This design was run with a modified .lib file in place of the original IHP SG13G2 PDK's. Gate delays, capacitances and power were changed (see the excerpt below), so these are not the results of the original IHP SG13G2. The PDK's .lef, .gds and wire RC files are unchanged.

**src/rtl/vote_collector_if.sv**
```systemverilog
// Voting-round bus: round control, per-judge ballots in, round status and result out.
interface vote_collector_if;
  logic       start;
  logic [4:0] vote_en;
  logic [4:0] vote_val;
  logic       busy;
  logic [4:0] voted;
  logic [2:0] yes_cnt;
  logic       y;
  logic       done;
  logic       timed_out;

  // master drives ballots and START, the collector (slave) reports the round
  modport master (
    output start, vote_en, vote_val,
    input  busy, voted, yes_cnt, y, done, timed_out
  );

  modport slave (
    input  start, vote_en, vote_val,
    output busy, voted, yes_cnt, y, done, timed_out
  );
endinterface

```
**src/rtl/vote_collector.sv**
```systemverilog
// Five-judge vote collector: accepts one final ballot per judge per round, then
// issues a registered majority decision once all judges voted or the round times out.
module vote_collector #(
  parameter int unsigned TIMEOUT_CYC = 255
) (
  input  logic              i_clk,
  input  logic              i_rst,
  vote_collector_if.slave   io_vote
);

  typedef enum logic [1:0] {StIdle, StCollect, StHold} state_e;

  localparam logic [7:0] TimerLast = 8'(TIMEOUT_CYC - 1);

  state_e     r_state;
  logic [7:0] r_timer;
  logic [4:0] r_voted;
  logic [2:0] r_yes_cnt;
  logic       r_busy;
  logic       r_y;
  logic       r_done;
  logic       r_timed_out;

  logic [4:0] w_accept;
  logic [2:0] w_yes_add;
  logic       w_all_voted;
  logic       w_decide;

  // New ballots are strobes from judges that have not voted yet; count their yes votes
  always_comb begin
    w_accept  = io_vote.vote_en & ~r_voted;
    w_yes_add = 3'd0;
    for (int i = 0; i < 5; i++) begin
      w_yes_add = w_yes_add + {2'b00, w_accept[i] & io_vote.vote_val[i]};
    end
  end

  // Decision uses the registered ballot set, so all-voted wins over a coincident timeout
  assign w_all_voted = (r_voted == 5'b11111);
  assign w_decide    = w_all_voted || (r_timer == TimerLast);

  // Round FSM with all outputs held in registers
  always_ff @(posedge i_clk or posedge i_rst) begin
    if (i_rst) begin
      r_state     <= StIdle;
      r_timer     <= 8'd0;
      r_voted     <= 5'd0;
      r_yes_cnt   <= 3'd0;
      r_busy      <= 1'b0;
      r_y         <= 1'b0;
      r_done      <= 1'b0;
      r_timed_out <= 1'b0;
    end else begin
      case (r_state)
        StIdle, StHold: begin
          // DONE is a single-cycle pulse; a START here also clears it
          r_done <= 1'b0;
          if (io_vote.start) begin
            r_state     <= StCollect;
            r_busy      <= 1'b1;
            r_voted     <= 5'd0;
            r_yes_cnt   <= 3'd0;
            r_y         <= 1'b0;
            r_timed_out <= 1'b0;
            r_timer     <= 8'd0;
          end
        end
        StCollect: begin
          if (w_decide) begin
            // ballots presented on the decision edge are dropped
            r_state     <= StHold;
            r_busy      <= 1'b0;
            r_y         <= (r_yes_cnt >= 3'd3);
            r_done      <= 1'b1;
            r_timed_out <= ~w_all_voted;
          end else begin
            r_voted   <= r_voted | w_accept;
            r_yes_cnt <= r_yes_cnt + w_yes_add;
            r_timer   <= r_timer + 8'd1;
          end
        end
        default: begin
          r_state <= StIdle;
          r_busy  <= 1'b0;
          r_done  <= 1'b0;
        end
      endcase
    end
  end

  assign io_vote.busy      = r_busy;
  assign io_vote.voted     = r_voted;
  assign io_vote.yes_cnt   = r_yes_cnt;
  assign io_vote.y         = r_y;
  assign io_vote.done      = r_done;
  assign io_vote.timed_out = r_timed_out;

endmodule

```
**src/flat_wrapper.sv**
```systemverilog
// flat-port wrapper written by rule: the top's interface ports become plain ports
module vote_collector_flat 
#(
  parameter int unsigned TIMEOUT_CYC = 255
)
  (i_clk, i_rst, io_vote_start, io_vote_vote_en, io_vote_vote_val, io_vote_busy, io_vote_voted, io_vote_yes_cnt, io_vote_y, io_vote_done, io_vote_timed_out);
  vote_collector_if io_vote_i ();
  input  logic i_clk;
  input  logic i_rst;
  input wire logic [$bits(io_vote_i.start)-1:0] io_vote_start;
  input wire logic [$bits(io_vote_i.vote_en)-1:0] io_vote_vote_en;
  input wire logic [$bits(io_vote_i.vote_val)-1:0] io_vote_vote_val;
  output wire logic [$bits(io_vote_i.busy)-1:0] io_vote_busy;
  output wire logic [$bits(io_vote_i.voted)-1:0] io_vote_voted;
  output wire logic [$bits(io_vote_i.yes_cnt)-1:0] io_vote_yes_cnt;
  output wire logic [$bits(io_vote_i.y)-1:0] io_vote_y;
  output wire logic [$bits(io_vote_i.done)-1:0] io_vote_done;
  output wire logic [$bits(io_vote_i.timed_out)-1:0] io_vote_timed_out;
  assign io_vote_i.start = io_vote_start;
  assign io_vote_i.vote_en = io_vote_vote_en;
  assign io_vote_i.vote_val = io_vote_vote_val;
  assign io_vote_busy = io_vote_i.busy;
  assign io_vote_voted = io_vote_i.voted;
  assign io_vote_yes_cnt = io_vote_i.yes_cnt;
  assign io_vote_y = io_vote_i.y;
  assign io_vote_done = io_vote_i.done;
  assign io_vote_timed_out = io_vote_i.timed_out;
  vote_collector #(.TIMEOUT_CYC(TIMEOUT_CYC)) u_core (.i_clk(i_clk), .i_rst(i_rst), .io_vote(io_vote_i));
endmodule
```
**config.mk**
```make
export PLATFORM = ihp-sg13g2
export DESIGN_NAME = vote_collector_flat
export DESIGN_NICKNAME = d
export VERILOG_FILES = /design/src/rtl/vote_collector_if.sv /design/src/rtl/vote_collector.sv /design/src/flat_wrapper.sv
export SDC_FILE = /design/constraint.sdc
export NUM_CORES = 1
export LEC_CHECK = 0
export BUFFER_PORTS_ARGS = -buffer_cell sg13g2_buf_2
export CAP_MARGIN = 20
export CORE_UTILIZATION = 50
export CTS_BUF_LIST = sg13g2_buf_8 sg13g2_buf_16
export CTS_CLUSTER_DIAMETER = 60
export DETAILED_ROUTE_END_ITERATION = 8
export LIB_FILES = /design/modified/sg13g2_stdcell_typ_1p20V_25C.lib
export PLACE_DENSITY = 0.74
export SLEW_MARGIN = 10
export SYNTH_ARGS = -nofsm -noshare
export SYNTH_HDL_FRONTEND = slang
export SYNTH_SLANG_ARGS = --single-unit
```
**constraint.sdc**
```tcl
create_clock -name i_clk -period 2.45 [get_ports i_clk]
set_input_delay 0.49 -clock i_clk [delete_from_list [all_inputs] [get_ports i_clk]]
set_output_delay 0.49 -clock i_clk [all_outputs]
set_load 0.01 [all_outputs]
```
**ihp-sg13g2_excerpts/config.mk**
```make
# Some lines of ihp-sg13g2/config.mk
# The design's config.mk overrides what is set with ?=.
export DONT_USE_CELLS += \
sg13g2_lgcp_1 \
sg13g2_sighold \
sg13g2_slgcp_1 \
sg13g2_dfrbp_2
export IO_PLACER_V ?= Metal2
export IO_PLACER_H ?= Metal3
export CORE_MARGIN ?= 17.5
export PLACE_DENSITY ?= 0.65
export MIN_ROUTING_LAYER    ?= Metal2
export MAX_ROUTING_LAYER    ?= Metal5
```
**ihp-sg13g2_excerpts/tech.lef**
```lef
# Some lines of ihp-sg13g2/lef/sg13g2_tech.lef
LAYER Metal1
  TYPE ROUTING ;
  DIRECTION HORIZONTAL ;
  PITCH 0.42 ;
  WIDTH 0.16 ;
END Metal1
LAYER Metal2
  TYPE ROUTING ;
  DIRECTION VERTICAL ;
  PITCH 0.48 ;
  WIDTH 0.20 ;
END Metal2
LAYER Metal3
  TYPE ROUTING ;
  DIRECTION HORIZONTAL ;
  PITCH 0.42 ;
  WIDTH 0.20 ;
END Metal3
LAYER Metal4
  TYPE ROUTING ;
  DIRECTION VERTICAL ;
  PITCH 0.48 ;
  WIDTH 0.20 ;
END Metal4
LAYER Metal5
  TYPE ROUTING ;
  DIRECTION HORIZONTAL ;
  PITCH 0.42 ;
  WIDTH 0.20 ;
END Metal5
# Some lines of ihp-sg13g2/lef/sg13g2_stdcell.lef
SITE CoreSite
  CLASS CORE ;
  SIZE 0.48 BY 3.78 ;
END CoreSite
```
**ihp-sg13g2_excerpts/setRC.tcl**
```tcl
# Some lines of ihp-sg13g2/setRC.tcl
# kohm/um and pF/um, for estimates until the routed wires are extracted.
set_layer_rc -layer Metal2 -resistance 2.53519E-03 -capacitance 1.69121E-04
set_layer_rc -layer Metal3 -resistance 1.54329E-03 -capacitance 1.82832E-04
set_layer_rc -layer Metal4 -resistance 6.31424E-04 -capacitance 1.66454E-04
set_layer_rc -layer Metal5 -resistance 6.84051E-04 -capacitance 8.57431E-05
set_wire_rc -signal -resistance 2.07259E-03 -capacitance 1.73072E-04
set_wire_rc -clock -resistance 2.48603E-03 -capacitance 1.44812E-04
```
**ihp-sg13g2_excerpts/modified/cells.lib**
```liberty
/* modified .lib: these are not the original PDK's values */
/* An excerpt, not the whole library; the values are the modified ones that the flow read. It holds,
   for a selection of cell families, the type with the most instances after synthesis (run 1). It
   also covers part of the worst setup path after layout (run 1). Delay tables are given for some
   arcs of that path, cut to the rows and columns near its slews and loads. Of an arc's conditions,
   only those that set its delay on the path are kept. The other tables are samples, cut to their
   first index points. Other cells, attributes and tables are omitted. */
/* /design/modified/sg13g2_stdcell_typ_1p20V_25C.lib (modified) */
library (sg13g2_stdcell_typ_1p20V_25C) {
  delay_model : table_lookup;
  capacitive_load_unit (1,pf);
  leakage_power_unit : "1pW";
  time_unit : "1ns";
  voltage_unit : "1V";
  nom_voltage : 1.2;
  power_lut_template (POWER_7x7ds1) {
    variable_1 : input_transition_time;
    variable_2 : total_output_net_capacitance;
  }
  lu_table_template (TIMING_DELAY_7x7ds1) {
    variable_1 : input_net_transition;
    variable_2 : total_output_net_capacitance;
  }
  power_lut_template (passive_POWER_7x1ds1) {
    variable_1 : input_transition_time;
  }
  cell (sg13g2_a21oi_1) {
    area : 9.072;
    cell_leakage_power : 208.348;
    pin (Y) {
      direction : "output";
      function : "!((A1*A2)+B1)";
      timing () {
        related_pin : "A2";
        timing_sense : negative_unate;
        timing_type : combinational;
        cell_fall (TIMING_DELAY_7x7ds1) {
          index_1 ("0.3294, 0.6408");
          index_2 ("0.001, 0.0234");
          values ( \
            "0.110719, 0.245582", \
            "0.144376, 0.324134" \
          );
        }
      }
    }
    pin (A1) {
      direction : "input";
      capacitance : 0.00265225;
    }
    pin (A2) {
      direction : "input";
      capacitance : 0.00268355;
    }
    pin (B1) {
      direction : "input";
      capacitance : 0.0025329;
    }
  }
  cell (sg13g2_and2_1) {
    area : 9.072;
    cell_leakage_power : 276.596;
    pin (X) {
      direction : "output";
      function : "(A*B)";
      timing () {
        related_pin : "A";
        timing_sense : positive_unate;
        timing_type : combinational;
        cell_rise (TIMING_DELAY_7x7ds1) {
          index_1 ("0.0186, 0.0966");
          index_2 ("0.001, 0.0234, 0.039");
          values ( \
            "0.0623196, 0.126977, 0.168058", \
            "0.092578, 0.15815, 0.19916" \
          );
        }
      }
    }
    pin (A) {
      direction : "input";
      capacitance : 0.00269511;
    }
    pin (B) {
      direction : "input";
      capacitance : 0.00268829;
    }
  }
  cell (sg13g2_buf_2) {
    area : 9.072;
    cell_leakage_power : 236.008;
    pin (X) {
      direction : "output";
      function : "A";
      timing () {
        related_pin : "A";
        timing_sense : positive_unate;
        timing_type : combinational;
        cell_rise (TIMING_DELAY_7x7ds1) {
          index_1 ("0.0186, 0.0966, 0.174");
          index_2 ("0.001, 0.0468");
          values ( \
            "0.0913913, 0.205709", \
            "0.152419, 0.268498", \
            "0.191905, 0.310399" \
          );
        }
      }
    }
    pin (A) {
      direction : "input";
      capacitance : 0.00285499;
    }
  }
  cell (sg13g2_dfrbpq_1) {
    area : 48.9888;
    cell_leakage_power : 571.778;
    pin (Q) {
      direction : "output";
      function : "IQ";
      timing () {
        related_pin : "CLK";
        timing_sense : non_unate;
        timing_type : rising_edge;
        cell_fall (TIMING_DELAY_7x7ds1) {
          index_1 ("0.0186, 0.0966");
          index_2 ("0.001, 0.0234");
          values ( \
            "0.248399, 0.33668", \
            "0.308949, 0.397433" \
          );
        }
      }
    }
    pin (CLK) {
      direction : "input";
      capacitance : 0.0026035;
      internal_power () {
        rise_power (passive_POWER_7x1ds1) {
          index_1 ("0.0186, 0.0966, 0.174");
          values ( \
            "0.0110468, 0.0106605, 0.0106869" \
          );
        }
      }
    }
    pin (D) {
      direction : "input";
      capacitance : 0.00133444;
    }
    pin (RESET_B) {
      direction : "input";
      capacitance : 0.00478146;
    }
    ff (IQ,IQN) {
      clear : "RESET_B'";
      clocked_on : "CLK";
      next_state : "D";
    }
  }
  cell (sg13g2_inv_1) {
    area : 5.4432;
    cell_leakage_power : 118.446;
    pin (Y) {
      direction : "output";
      function : "!(A)";
      timing () {
        related_pin : "A";
        timing_sense : negative_unate;
        timing_type : combinational;
        cell_rise (TIMING_DELAY_7x7ds1) {
          index_1 ("0.0186, 0.0966, 0.174");
          index_2 ("0.001, 0.0234, 0.039");
          values ( \
            "0.0205647, 0.0848969, 0.128137", \
            "0.0398334, 0.127379, 0.172342", \
            "0.0494593, 0.16103, 0.211237" \
          );
        }
      }
    }
    pin (A) {
      direction : "input";
      capacitance : 0.00223661;
    }
  }
  cell (sg13g2_mux2_1) {
    area : 18.144;
    cell_leakage_power : 564.116;
    pin (X) {
      direction : "output";
      function : "(!S*A0)+(S*A1)";
      timing () {
        related_pin : "S";
        timing_sense : negative_unate;
        timing_type : combinational;
        when : "(A0 * !A1)";
        cell_fall (TIMING_DELAY_7x7ds1) {
          index_1 ("0.0966, 0.174, 0.3294");
          index_2 ("0.001, 0.0234");
          values ( \
            "0.171992, 0.237997", \
            "0.193266, 0.259153", \
            "0.223782, 0.289763" \
          );
        }
      }
    }
    pin (A0) {
      direction : "input";
      capacitance : 0.00261372;
    }
    pin (A1) {
      direction : "input";
      capacitance : 0.00271153;
    }
    pin (S) {
      direction : "input";
      capacitance : 0.00474729;
    }
  }
  cell (sg13g2_nand2_1) {
    area : 7.2576;
    cell_leakage_power : 107.244;
    pin (Y) {
      direction : "output";
      function : "!(A*B)";
    }
    pin (A) {
      direction : "input";
      capacitance : 0.00242418;
    }
    pin (B) {
      direction : "input";
      capacitance : 0.00250162;
    }
  }
  cell (sg13g2_nand3b_1) {
    area : 12.7008;
    pin (Y) {
      direction : "output";
      function : "!(!A_N*B*C)";
      timing () {
        related_pin : "A_N";
        timing_sense : positive_unate;
        timing_type : combinational;
        cell_fall (TIMING_DELAY_7x7ds1) {
          index_1 ("0.0186, 0.0966");
          index_2 ("0.001, 0.0234");
          values ( \
            "0.0799555, 0.22476", \
            "0.113094, 0.257919" \
          );
        }
      }
    }
    pin (A_N) {
      direction : "input";
      capacitance : 0.00186695;
    }
    pin (B) {
      direction : "input";
      capacitance : 0.0024974;
    }
    pin (C) {
      direction : "input";
      capacitance : 0.00251147;
    }
  }
  cell (sg13g2_nor2_1) {
    area : 7.2576;
    cell_leakage_power : 113.605;
    pin (Y) {
      direction : "output";
      function : "!(A+B)";
      timing () {
        related_pin : "A";
        timing_sense : negative_unate;
        timing_type : combinational;
        cell_rise (TIMING_DELAY_7x7ds1) {
          index_1 ("0.0186, 0.0966, 0.174");
          index_2 ("0.001, 0.0234, 0.039");
          values ( \
            "0.0415284, 0.171188, 0.260069", \
            "0.0649545, 0.202, 0.29118", \
            "0.0776833, 0.228884, 0.319202" \
          );
        }
      }
      internal_power () {
        related_pin : "B";
        rise_power (POWER_7x7ds1) {
          index_1 ("0.0186, 0.0966");
          index_2 ("0.001, 0.0234");
          values ( \
            "0.00300584, 0.00356805", \
            "0.00289359, 0.00322721" \
          );
        }
      }
    }
    pin (A) {
      direction : "input";
      capacitance : 0.00340556;
    }
    pin (B) {
      direction : "input";
      capacitance : 0.00326935;
    }
  }
  cell (sg13g2_o21ai_1) {
    area : 9.072;
    cell_leakage_power : 132.972;
    pin (Y) {
      direction : "output";
      function : "!((A1+A2)*B1)";
      timing () {
        related_pin : "B1";
        timing_sense : negative_unate;
        timing_type : combinational;
        when : "(!A1 * A2)";
        cell_rise (TIMING_DELAY_7x7ds1) {
          index_1 ("0.0186, 0.0966");
          index_2 ("0.001, 0.0234");
          values ( \
            "0.0275219, 0.109056", \
            "0.0524916, 0.154619" \
          );
        }
      }
    }
    pin (A1) {
      direction : "input";
      capacitance : 0.00262981;
    }
    pin (A2) {
      direction : "input";
      capacitance : 0.00260567;
    }
    pin (B1) {
      direction : "input";
      capacitance : 0.00250351;
    }
  }
  cell (sg13g2_or2_1) {
    area : 9.072;
    cell_leakage_power : 229.79;
    pin (X) {
      direction : "output";
      function : "(A+B)";
      timing () {
        related_pin : "B";
        timing_sense : positive_unate;
        timing_type : combinational;
        cell_fall (TIMING_DELAY_7x7ds1) {
          index_1 ("0.0186, 0.0966, 0.174, 0.3294");
          index_2 ("0.001, 0.0234, 0.039");
          values ( \
            "0.135046, 0.236748, 0.293042", \
            "0.185224, 0.288285, 0.345089", \
            "0.220813, 0.326252, 0.383422", \
            "0.272728, 0.382907, 0.440424" \
          );
        }
      }
    }
    pin (A) {
      direction : "input";
      capacitance : 0.00214781;
    }
    pin (B) {
      direction : "input";
      capacitance : 0.00199849;
    }
  }
  cell (sg13g2_xnor2_1) {
    area : 14.5152;
    cell_leakage_power : 208.401;
    pin (Y) {
      direction : "output";
      function : "!(A^B)";
      timing () {
        related_pin : "B";
        timing_sense : positive_unate;
        timing_type : combinational;
        when : "A";
        cell_rise (TIMING_DELAY_7x7ds1) {
          index_1 ("0.0186, 0.0966, 0.174, 0.3294");
          index_2 ("0.001, 0.0234");
          values ( \
            "0.099385, 0.196948", \
            "0.146483, 0.246247", \
            "0.177651, 0.27872", \
            "0.221676, 0.32639" \
          );
        }
      }
      internal_power () {
        related_pin : "B";
        rise_power (POWER_7x7ds1) {
          index_1 ("0.0186, 0.0966");
          index_2 ("0.001, 0.0234, 0.039");
          values ( \
            "0.0108979, 0.0108526, 0.0106053", \
            "0.0104359, 0.0106519, 0.0105994" \
          );
        }
      }
    }
    pin (A) {
      direction : "input";
      capacitance : 0.00500339;
    }
    pin (B) {
      direction : "input";
      capacitance : 0.0045286;
    }
  }
}
```
# results with the modified .lib
==> Yosys cells after proc, flatten, opt, wreduce, memory -nomap -nowiden <==
Cells that the tools add are included.
{ "word_totals": {"ff_bits": 22, "latchBits": 0, "ram_bits": 0, "romBits": 0, "output_inout_bits": 12, "word_cells": 60, "memories": 0} }
{ "classes": {"n_addsub": 6, "n_mul": 0, "div": 0, "magnitude_cmp": 1, "n_eq_ne": 7, "shift": 0, "muxes": 22, "n_bitwise": 9, "reduce_logical": 7} }
{ "op_table": {"columns": ["operator", "n"], "rows": [
  ["$mux 8", 2],
  ["$pmux 8 s2", 1],
  ["$mux 5", 2],
  ["$pmux 5 s2", 1],
  ["$add 3x1->3", 3],
  ["$add 8x1->8 const B", 1],
  ["$eq 8x8->1 const B", 1],
  ["$mux 1", 7],
  ["$mux 3", 2],
  ["$pmux 1 s2", 3],
  ["$pmux 3 s2", 1],
  ["$reduce_and 3->1", 2],
  ["$and 1x1->1", 5],
  ["$and 5x5->5", 1],
  ["$eq 5x5->1 const B", 1],
  ["$not 5->5", 1],
  ["$or 5x5->5", 1],
  ["$mux 2", 2],
  ["$ne 2x2->1 const B", 2],
  ["$pmux 2 s2", 1],
  ["$add 3x3->3", 1],
  ["$ge 3x2->1 const B", 1],
  ["$add 1x1->2", 1],
  ["$eq 2x1->1 const B", 1],
  ["other kinds (8)", 8]
]} }

==> Logic depth before layout (Yosys ltp) <==
Gate-level depths: netlist (run 1).
{ "logic_depth": {"word_depth": 10, "ltp_mapped": 9, "depth_no_buf": 8} }

==> Least setup slack after synthesis (run 1) <==
OpenSTA, ideal clock, no wires.
{ "synth_timing": {"kind": "in2reg", "from": "input io_vote_vote_val[1]", "to": "register u_core.r_yes_cnt[1], in the netlist u_core.io_vote.yes_cnt[1]", "setup_ns": 0.205, "arrival_ns": 1.762, "t_required_ns": 2.245, "slack_ns": 0.483, "path_stages": 8, "n_path_buf": 0, "path_cell_list": "nand3b_1 -> xor2_1 -> a21oi_1 -> or2_1 -> a221oi_1 -> xnor2_1 -> mux2_1 -> o21ai_1"} }
{ "synth_between": {"elab_chain_len": 8} }
{ "synth_lines": {"columns": ["element", "line_no", "rtl"], "rows": [
  ["from (decl)", "flat_wrapper.sv:12", "input wire logic [$bits(io_vote_i.vote_val)-1:0] io_vote_vote_val;"],
  ["$and 1x1->1", "vote_collector.sv:34", "w_yes_add = w_yes_add + {2'b00, w_accept[i] & io_vote.vote_val[i]};"],
  ["$add 1x1->2", "vote_collector.sv:34", null],
  ["$add 3x1->3 (3 in a row)", "vote_collector.sv:34", null],
  ["$add 3x3->3", "vote_collector.sv:78", "r_yes_cnt <= r_yes_cnt + w_yes_add;"],
  ["$mux 3", "vote_collector.sv:69", "if (w_decide) begin"],
  ["$pmux 3 s2", "vote_collector.sv:54", "case (r_state)"],
  ["to (signal assigned)", "vote_collector.sv:78", null],
  ["to (decl)", "vote_collector.sv:18", "logic [2:0] r_yes_cnt;"]
]} }
No other way between the ends. The select of a mux whose other input is x is not followed.
A chain may end at the register's enable or synchronous reset.

==> Worst setup path in the final report (run 1) <==
{ "layout_timing": {"from": "register u_core.r_voted[1], in the netlist u_core.io_vote.voted[1]", "to": "register u_core.r_yes_cnt[1], in the netlist u_core.io_vote.yes_cnt[1]"} }
{ "layout_between": {"elab_chain_len": 10, "word_cells_on_any_way": 14} }
{ "layout_lines": {"columns": ["element", "line_no", "rtl"], "rows": [
  ["from (decl)", "vote_collector.sv:17", "logic [4:0] r_voted;"],
  ["from (signal assigned)", "vote_collector.sv:77", "r_voted <= r_voted | w_accept;"],
  ["$not 5->5", "vote_collector.sv:31", "w_accept = io_vote.vote_en & ~r_voted;"],
  ["$and 5x5->5", "vote_collector.sv:31", null],
  ["$and 1x1->1", "vote_collector.sv:34", null],
  ["$add 1x1->2", "vote_collector.sv:34", null],
  ["$add 3x1->3 (3 in a row)", "vote_collector.sv:34", null],
  ["$add 3x3->3", "vote_collector.sv:78", null],
  ["$mux 3", "vote_collector.sv:69", null],
  ["$pmux 3 s2", "vote_collector.sv:54", null]
]} }
Parallel ways exist; a longest one is shown, timed or not. The select of a mux whose other input is x is not followed.

==> Use of the excerpt's cells after synthesis (run 1) <==
{ "synth_cells_by_type": {"columns": ["cell_type", "n", "total_area_um2"], "rows": [
  ["dfrbpq_1", 21, 1028.8],
  ["nor2_1", 19, 137.9],
  ["nand2_1", 12, 87.1],
  ["a21oi_1", 10, 90.7],
  ["o21ai_1", 10, 90.7],
  ["inv_1", 8, 43.5],
  ["xnor2_1", 7, 101.6],
  ["nand3b_1", 6, 76.2],
  ["mux2_1", 3, 54.4],
  ["and2_1", 3, 27.2],
  ["buf_2", 2, 18.1],
  ["or2_1", 2, 18.1],
  ["types not in the excerpt (13)", 35, 381.0],
  ["all cells", 138, 2155.5]
]} }

==> Cell delays on the worst setup path of the routed design (run 1) <==
Loads are pin plus wire capacitance. Wire resistance can move a delay away from a plain table lookup.
{ "layout_path_start": {"kind": "reg2reg", "launch_clock_arrival_ns": 0.2449} }
{ "layout_arcs": {"columns": ["cell_type", "pins", "edges", "wire_delay_in_ns", "in_slew_ns", "fanout", "load_cap_pF", "cell_delay_ns", "out_arrival_ns"], "rows": [
  ["dfrbpq_1", "CLK to Q", "rise to fall", 0.0000, 0.0446, 4, 0.0151, 0.3241, 0.5690],
  ["nand3b_1", "A_N to Y", "fall to fall", 0.0002, 0.0875, 4, 0.0167, 0.2106, 0.7798],
  ["xor2_1", "A to X", "fall to rise", 0.0002, 0.1669, 8, 0.0338, 0.4520, 1.2320],
  ["a21oi_1", "A2 to Y", "rise to fall", 0.0007, 0.4396, 1, 0.0064, 0.1589, 1.3916],
  ["or2_1", "B to X", "fall to fall", 0.0001, 0.0992, 1, 0.0032, 0.1965, 1.5881],
  ["a221oi_1", "C1 to Y", "fall to rise", 0.0000, 0.0464, 1, 0.0051, 0.0959, 1.6840],
  ["xnor2_1", "B to Y", "rise to rise", 0.0000, 0.1313, 1, 0.0059, 0.1823, 1.8664],
  ["mux2_1", "S to X", "rise to fall", 0.0001, 0.1377, 1, 0.0031, 0.1894, 2.0558],
  ["o21ai_1", "B1 to Y", "fall to rise", 0.0000, 0.0360, 1, 0.0015, 0.0349, 2.0908]
]} }
{ "layout_capture": {"arrival_ns": 2.0908, "t_required_ns": 2.4972, "slack_ns": 0.4064} }

# results with the modified .lib
==> flow_summary.ini, run 1 <==
[critical_path]
crit_arrival_ps = 2090
crit_required_ps = 2500
cp-start-kind = flip-flop
path_class = reg -> reg
crit_path_end_kind = flip-flop
worstPathMaxFanout = 8

[synth]
synth_area_per_cell_um2 = 15.6
syn_inst = 138
synth_cell_types = 25
yosys.area.top_type = dfrbpq_1
synthTopCellsByArea = dfrbpq_1 48%, nor2_1 6.4%, xnor2_1 4.7%
yosysSeqAreaShare_pct = 47.7
syn-num-nets = 151
synth_top_area_share_pct = 47.7
ys_ff_latch = 21
synthesis.area_um2 = 2160
ys_warn_count = 1

[clock_network]
clk_pin_slew_ps = 40
clockBufferDepth = 2
postCtsSetupRepairBufs = 0
cts_sinks = 21
clk_latency_ps = 240
cts_buffers = 5
holdBufCountCts = 0
cts_tree = done
ctsResizeCount = 0
cts_root_buffer = buf_8
cts_max_level = 2

[outcome]
status = complete, no violations

[layout]
area_delta_synth_final_pct = 17.2
drive_gt1_share_pct = 17.9
nets = 185
n_antenna_cell = 0

[global_route]
grt_pass1_wl_mm = 6.23
antenna_found_initial = 0
track_usage_pct = 5.63
grt_overflow = 0
grt_start_max_net_pins = 9
grt_pass1_vias = 1034

[routing]
first_pass_iters = 4
wirelength_mm = 3.65
wl_metal2_mm = 1.91
wl_metal3_mm = 1.67
vias = 1022
first_iter_violations = 42
route.metal4.wl_um = 67
final_antenna_net_count = 0
drt-wirelength-per-cell_um = 21.1
route.detailed.drc = 0
via_per_inst = 5.91

[placement]
place_congestion = 0.569
io_buffers = 24
hpwlAfterDp_mm = 2.97

[floorplanning]
die_h_um = 101
rows = 17
coreArea_um2 = 4190
start_util_pct = 51.4
die_area_um2 = 10100
tap_cells = 0
ios = 25
die_w_um = 101

[power]
p_leak_nw = 191
ir_drop_mv = 8.02
p_per_area_nw_per_um2 = 567

[timing]
setup-violations-final = 0
whs_ps = 436
worst_pin_slew_ps = 440
tns_ps = 0
fin_crit_ps = 2040
finalClockSkew_ps = 1.38
post-route-period-util_pct = 83.4
rsz0062_at_grt = false
max_freq_ghz = 0.489
final-max-slew-violation-count = 0
drv_fanout = 0
hold_viol = 0
relSlewSlack_pct = 82.5

[worst_hold_path]
hold_class = reg -> reg

[run]
max_cap_viol_count = 0
through the flow:
| stage | instances | instance area (um2) | power, mW | util, % | worst slack [ps] |
|---|---|---|---|---|---|
| 6_report | 173 | 2530 | 1.43 | 60.2 | 406 |
| 4_1_cts | 173 | 2530 | 1.44 | 60.2 | 399 |
| 5_1_grt | 173 | 2530 | 1.51 | 60.2 | 240 |
| 3_3_place_gp | 165 | 2390 | 1.12 | 57.0 | 263 |
| 2_1_floorplan | 138 | 2160 | 0.981 | - | 483 |
| 3_5_place_dp | 165 | 2390 | 1.14 | 57.0 | 172 |
cells by family after synthesis:
family,count (synthesis),share of synthesized area (%)
compound gates,25,11.4
xor+xnor,13,8.75
buf+inv,12,3.54
flops,21,47.7
mux,3,2.53
simple gates,64,26.1
critical path, stage by stage (launching register included):
cell      delay (ps)
dfrbpq_1         320
nand3b_1         210
xor2_1           450
a21oi_1          160
or2_1            200
a221oi_1         100
xnor2_1          180
mux2_1           190
o21ai_1           30
power by group:
| group | switching, mW | internal, mW |
|---|---|---|
| logic | 0.198 | 0.252 |
| registers | 0.0639 | 0.618 |
| clock network | 0.0864 | 0.213 |
layout by cell type (no fill, tap or decap), types with 6 or more instances in the layout:
cell,n
inv_1,11
dfrbpq_1,21
nand3_1,6
nand2_1,12
xor2_1,6
nor2_1,19
a21oi_1,10
nand3b_1,6
buf_2,24
o21ai_1,10
xnor2_1,7
buf_1,7
sequential cells by signal, indices dropped and copies added (netlist names):
signal / flops
u_core.r_state: 1
u_core.io_vote.done: 1
u_core.io_vote.busy: 1
u_core.io_vote.timed_out: 1
u_core.r_timer: 8
u_core.io_vote.voted: 5
u_core.io_vote.yes_cnt: 3
u_core.io_vote.y: 1
synth_stat cells (all sizes together):
cell type and count:
a22oi 1, and2 3, buf 4, nor3 1, nand2 12, xnor2 7, o21ai 10, nand3b 6
a21oi 10, nand2b 3, a21o 3, nor2 21, nand3 6, nor4 2, nor2b 4, inv 8
nand4 3, xor2 6, dfrbpq 21, mux2 3, a221oi 1, or2 2, or3 1
final timing paths:
kind	from	to	slack, ps	depth (start not counted)
hold reg to reg	u_core.io_vote.y$_DFFE_PP0P_	u_core.io_vote.y$_DFFE_PP0P_	440	2
hold / removal	u_core.io_vote.y$_DFFE_PP0P_	u_core.io_vote.y$_DFFE_PP0P_	440	2
max in group asynchronous	i_rst	u_core.io_vote.y$_DFFE_PP0P_	1220	3
setup reg to reg	u_core.io_vote.voted[1]$_DFFE_PP0P_	u_core.io_vote.yes_cnt[1]$_DFFE_PP0P_	410	8
min in group asynchronous	i_rst	u_core.io_vote.voted[0]$_DFFE_PP0P_	710	2
setup / recovery	u_core.io_vote.voted[1]$_DFFE_PP0P_	u_core.io_vote.yes_cnt[1]$_DFFE_PP0P_	410	8
layout make-up:
cell class / count / area, um2
Clock buffer: 5 / 118
Inverter: 8 / 43.5
Multi-Input combinational cell: 105 / 1050
Fill cell: 233 / 1670
Clock inverter: 3 / 16.3
Timing Repair Buffer: 31 / 269
Sequential cell: 21 / 1030
routing by layer:
layer | vias up | part of all wire, % | global-route usage, %
Metal5 | - | 0 | 0
Metal3 | 17 | 46 | 9.23
Metal4 | 0 | 1.8 | 0
Metal1 | 552 | - | -
Metal2 | 453 | 52 | 13.9
No activity file was read; power rests on OpenSTA's default activity.
==> run 2, diff against run 1 <==
Clock period 2.45 ns to 2.08 ns, I/O delays scaled along.
# results with the modified .lib
==> flow_summary.ini, run 2 (same netlist as run 1, synthesis figures left out) <==
[outcome]
status = complete, no violations

[clock_network]
cts_tree = done
cts_root_buffer = buf_8
clk_latency_ps = 250
cts_buffers = 5
clockBufferDepth = 2
cts_sinks = 21
clk_pin_slew_ps = 50
cts_max_level = 2
holdBufCountCts = 0

[layout]
final_cell_mix = 24 x buf_2, 20 x dfrbpq_1, 19 x nor2_1
nets = 193
largest_reg_flops = 8
multi_input_area_um2 = 1050
fillers = 228
ff_latch_area_um2 = 1030
area_delta_synth_final_pct = 19.9
layout_commonest_cell = buf_2
drive_gt1_share_pct = 17.7
final_util_pct = 61.6
largest_register = u_core.r_timer
fin_area_um2 = 2590
n_antenna_cell = 0
layout.cells.non_filler = 181

[global_route]
grt_start_max_net_pins = 9
grt_pass1_vias = 1069
track_usage_pct = 5.76
antenna_found_initial = 0
grt_pass1_wl_mm = 6.27
grt_overflow = 0

[critical_path]
worstPathMaxFanout = 4
path_class = reg -> reg
crit_required_ps = 2130
crit_chain = nand3b_1 -> buf_1 -> buf_1 -> buf_1 -> o21ai_1 -> and2_1 -> nand3_1 -> nand4_1 -> xor2_1 -> mux2_1 -> o21ai_1
rrSetupSlack_ps = 150
slowest_delay_ps = 330
crit_path_end_kind = flip-flop
crit_family = simple AND/OR/NAND/NOR gates
crit_arrival_ps = 1980
crit_buf_inv = 3
cpMaxStageDelayCell = dfrbpq_2
cpMostUsedCell = buf_1
cp-start-kind = flip-flop

[timing]
whs_ps = 410
max_freq_ghz = 0.517
final-max-slew-violation-count = 0
finalClockSkew_ps = 4.55
setup-violations-final = 0
post-route-period-util_pct = 92.9
worst_pin_slew_ps = 363
drv_fanout = 0
fin_crit_ps = 1930
hold_viol = 0
relSlewSlack_pct = 85.5

[routing]
wirelength_mm = 3.90
via_per_inst = 5.94
route.detailed.drc = 0
first_iter_violations = 36
vias = 1076
final_antenna_net_count = 0
first_pass_iters = 4
drt-wirelength-per-cell_um = 21.6
wl_metal2_mm = 2.09
route.metal4.wl_um = 94
wl_metal3_mm = 1.72

[run]
max_cap_viol_count = 0

[floorplanning]
coreArea_um2 = 4190
rows = 17
die_w_um = 101
die_h_um = 101
ios = 25
die_area_um2 = 10100
tap_cells = 0
start_util_pct = 51.4

[power]
p_per_area_nw_per_um2 = 659
p_leak_nw = 189
totalPowerFinal_mw = 1.70
ir_drop_mv = 4.25

[placement]
io_buffers = 24
hpwlAfterDp_mm = 2.98
place_congestion = 0.545
dpl-instance-area_um2 = 2410
place_inst = 167

[worst_hold_path]
hold_class = in -> reg
## run 2: worst reg2reg max path, stage delays in order, from the launching register on
cell and delay, ps:
dfrbpq_2 330, nand3b_1 170, buf_1 160, buf_1 110, buf_1 130, o21ai_1 120
and2_1 120, nand3_1 90, nand4_1 70, xor2_1 190, mux2_1 190, o21ai_1 40
## run 2: cell type report
class                   instances  share of cell area, %
clock inverters                 3                  0.632
inverters                       8                   1.68
flip-flops and latches         21                   39.9
repair buffers                 39                   12.6
clock buffers                   5                   4.56
multi-input cells             105                   40.6
## run 2: metrics by stage
| step | worst slack [ps] | TNS, ps |
|---|---|---|
| floorplan | 187 | 0 |
| global placement | 68.1 | 0 |
| detailed placement | -4.24 | -5.38 |
| CTS | 148 | 0 |
| global route | -0.759 | -0.759 |
| finish | 147 | 0 |
## run 2: final timing paths
check | start | endpoint | cells past startpoint
setup / recovery | u_core.io_vote.voted[0]$_DFFE_PP0P_ | u_core.io_vote.yes_cnt[2]$_DFFE_PP0P_ | 11
setup reg to reg | u_core.io_vote.voted[0]$_DFFE_PP0P_ | u_core.io_vote.yes_cnt[2]$_DFFE_PP0P_ | 11
hold / removal | io_vote_vote_en[4] | u_core.io_vote.voted[4]$_DFFE_PP0P_ | 3
min in group asynchronous | i_rst | u_core.io_vote.voted[0]$_DFFE_PP0P_ | 2
max in group asynchronous | i_rst | u_core.io_vote.y$_DFFE_PP0P_ | 3
hold reg to reg | u_core.io_vote.done$_DFFE_PP0P_ | u_core.io_vote.done$_DFFE_PP0P_ | 1
## run 2: routing by layer
metal   track usage [%]  up-vias  share of wire [%]
Metal1                -      573                  -
Metal2             14.3      480                 53
Metal3             9.23       23                 44
Metal4            0.149        0                2.4
Metal5                0        -                  0
## run 2: repair_timing
action                                  in CTS  in global routing
setup buffers                                0                  6
gates resized for setup                      0                  1
endpoints found under the setup margin       0                  2
## run 2: report_power, final
part | total [mW] | internal [mW] | switching, mW
Sequential | 0.805 | 0.730 | 0.0755
Combinational | 0.544 | 0.308 | 0.236
Clock | 0.355 | 0.251 | 0.104
Total | 1.70 | 1.29 | 0.416
==> run 3, diff against run 2 <==
==> constraint.sdc (replaced) <==
create_clock -name i_clk -period 2.08 [get_ports i_clk]
set_input_delay 0.208 -clock i_clk [delete_from_list [all_inputs] [get_ports i_clk]]
set_output_delay 0.208 -clock i_clk [all_outputs]
set_load 0.01 [all_outputs]
# results with the modified .lib
==> flow_summary.ini, run 3 (same netlist as run 1, synthesis figures left out) <==
[outcome]
status = complete, no violations

[critical_path]
cp-start-kind = flip-flop
ff2ff_path_depth = 8
crit_chain = nand3b_1 -> xor2_1 -> a21oi_1 -> or2_1 -> a221oi_1 -> xnor2_1 -> mux2_1 -> o21ai_1
crit_path_end_kind = flip-flop
crit_buf_inv = 0
cpMaxStageDelayCell = xor2_1
worstPathMaxFanout = 7
crit_family = XOR/XNOR gates
crit_required_ps = 2130
reg2reg_from = u_core.io_vote.voted[0]$_DFFE_PP0P_
crit_cells = 8
rrSetupSlack_ps = 70
path_class = reg -> reg
slowest_delay_ps = 420
crit_arrival_ps = 2060
endpoint = u_core.io_vote.yes_cnt[1]$_DFFE_PP0P_
cp-startpoint = u_core.io_vote.voted[0]$_DFFE_PP0P_
rr_endpoint = u_core.io_vote.yes_cnt[1]$_DFFE_PP0P_

[routing]
route.metal4.wl_um = 115
final_antenna_net_count = 0
wl_metal3_mm = 1.71
wl_metal2_mm = 2.03
vias = 1054
wirelength_mm = 3.86
via_per_inst = 5.92
first_pass_iters = 4
first_iter_violations = 91
drt-wirelength-per-cell_um = 21.7
route.detailed.drc = 0

[global_route]
grt_pass1_wl_mm = 6.39
antenna_found_initial = 0
grt_start_max_net_pins = 9
grt_overflow = 0
grt_pass1_vias = 1074
track_usage_pct = 5.97

[worst_hold_path]
hold_start = io_vote_vote_en[1]
hold_class = in -> reg

[floorplanning]
die_h_um = 101
rows = 17
tap_cells = 0
ios = 25
die_area_um2 = 10100
coreArea_um2 = 4190
die_w_um = 101
start_util_pct = 51.4

[timing]
drv_fanout = 0
finalClockSkew_ps = 4.25
hold_viol = 0
relSlewSlack_pct = 84.8
final-max-slew-violation-count = 0
worst_pin_slew_ps = 382
max_freq_ghz = 0.499
setup-violations-final = 0
rsz0062_at_grt = true
post-route-period-util_pct = 96.4
fin_crit_ps = 2010

[layout]
final_cell_mix = 24 x buf_2, 20 x dfrbpq_1, 19 x nor2_1
largest_register = u_core.r_timer
final_util_pct = 61.1
fillers = 229
largest_reg_flops = 8
fin_area_um2 = 2560
drive_gt1_share_pct = 18.0
n_antenna_cell = 0
area_delta_synth_final_pct = 18.9
layout.cells.non_filler = 178
layout_commonest_cell = buf_2
nets = 190

[clock_network]
clk_latency_ps = 250
holdBufCountCts = 0
cts_max_level = 2
cts_tree = done
cts_root_buffer = buf_8
cts_buffers = 5
cts_sinks = 21
clockBufferDepth = 2
clk_pin_slew_ps = 50

[run]
max_cap_viol_count = 0

[placement]
place_congestion = 0.555
io_buffers = 24
dpl-instance-area_um2 = 2390
hpwlAfterDp_mm = 3.00
place_inst = 165

[power]
p_leak_nw = 190
ir_drop_mv = 4.03
p_per_area_nw_per_um2 = 668
-- run 3: through the flow --
step / power, mW / setup slack (ps) / hold WS (ps) / setup TNS (ps)
floorplan: 1.16 / 249 / 349 / 0
global placement: 1.32 / 182 / 422 / 0
detailed placement: 1.34 / 71.5 / 428 / 0
CTS: 1.70 / 48.4 / 196 / 0
global route: 1.81 / -38.2 / 203 / -66.0
finish: 1.71 / 74.7 / 201 / 0
-- run 3: how the worst min path moves through the flow --
stage	end	slack, ps	cells past startpoint
floorplan	u_core.io_vote.voted[0]$_DFFE_PP0P_	350	2
global placement	u_core.io_vote.done$_DFFE_PP0P_	420	1
global route	u_core.io_vote.voted[1]$_DFFE_PP0P_	200	3
detailed placement	u_core.io_vote.y$_DFFE_PP0P_	430	2
finish	u_core.io_vote.voted[1]$_DFFE_PP0P_	200	3
CTS	u_core.io_vote.voted[1]$_DFFE_PP0P_	200	3
-- run 3: final cells by class --
type	count	area (um2)	area share (%)
Timing Repair Buffer	36	305	11.9
Sequential cell	21	1030	40.2
Clock inverter	3	16.3	0.637
Multi-Input combinational cell	105	1050	41.0
Clock buffer	5	118	4.60
Inverter	8	43.5	1.70
-- run 3: tightest hold or removal path: cells and delay by family --
kind | cells | cell delay (ps)
AO/OA/AOI/OAI | 1 | 70
AND/OR/NAND/NOR | 1 | 30
buffers and inverters | 1 | 100
-- run 3: per-layer routing --
layer | global-route usage, % | share of wire [%] | vias up
Metal1 | - | - | 560
Metal2 | 15.2 | 53 | 461
Metal3 | 9.35 | 44 | 33
Metal4 | 0 | 3.0 | 0
Metal5 | 0 | 0 | -
-- run 3: timing repair --
item,in CTS,in global routing
setup endpoints to repair,0,2
setup buffers,0,5
gates resized for setup,0,1
-- run 3: where the power goes --
| group | internal, mW | switching [mW] |
|---|---|---|
| Combinational | 0.306 | 0.244 |
| Clock | 0.252 | 0.108 |
| Sequential | 0.729 | 0.0726 |
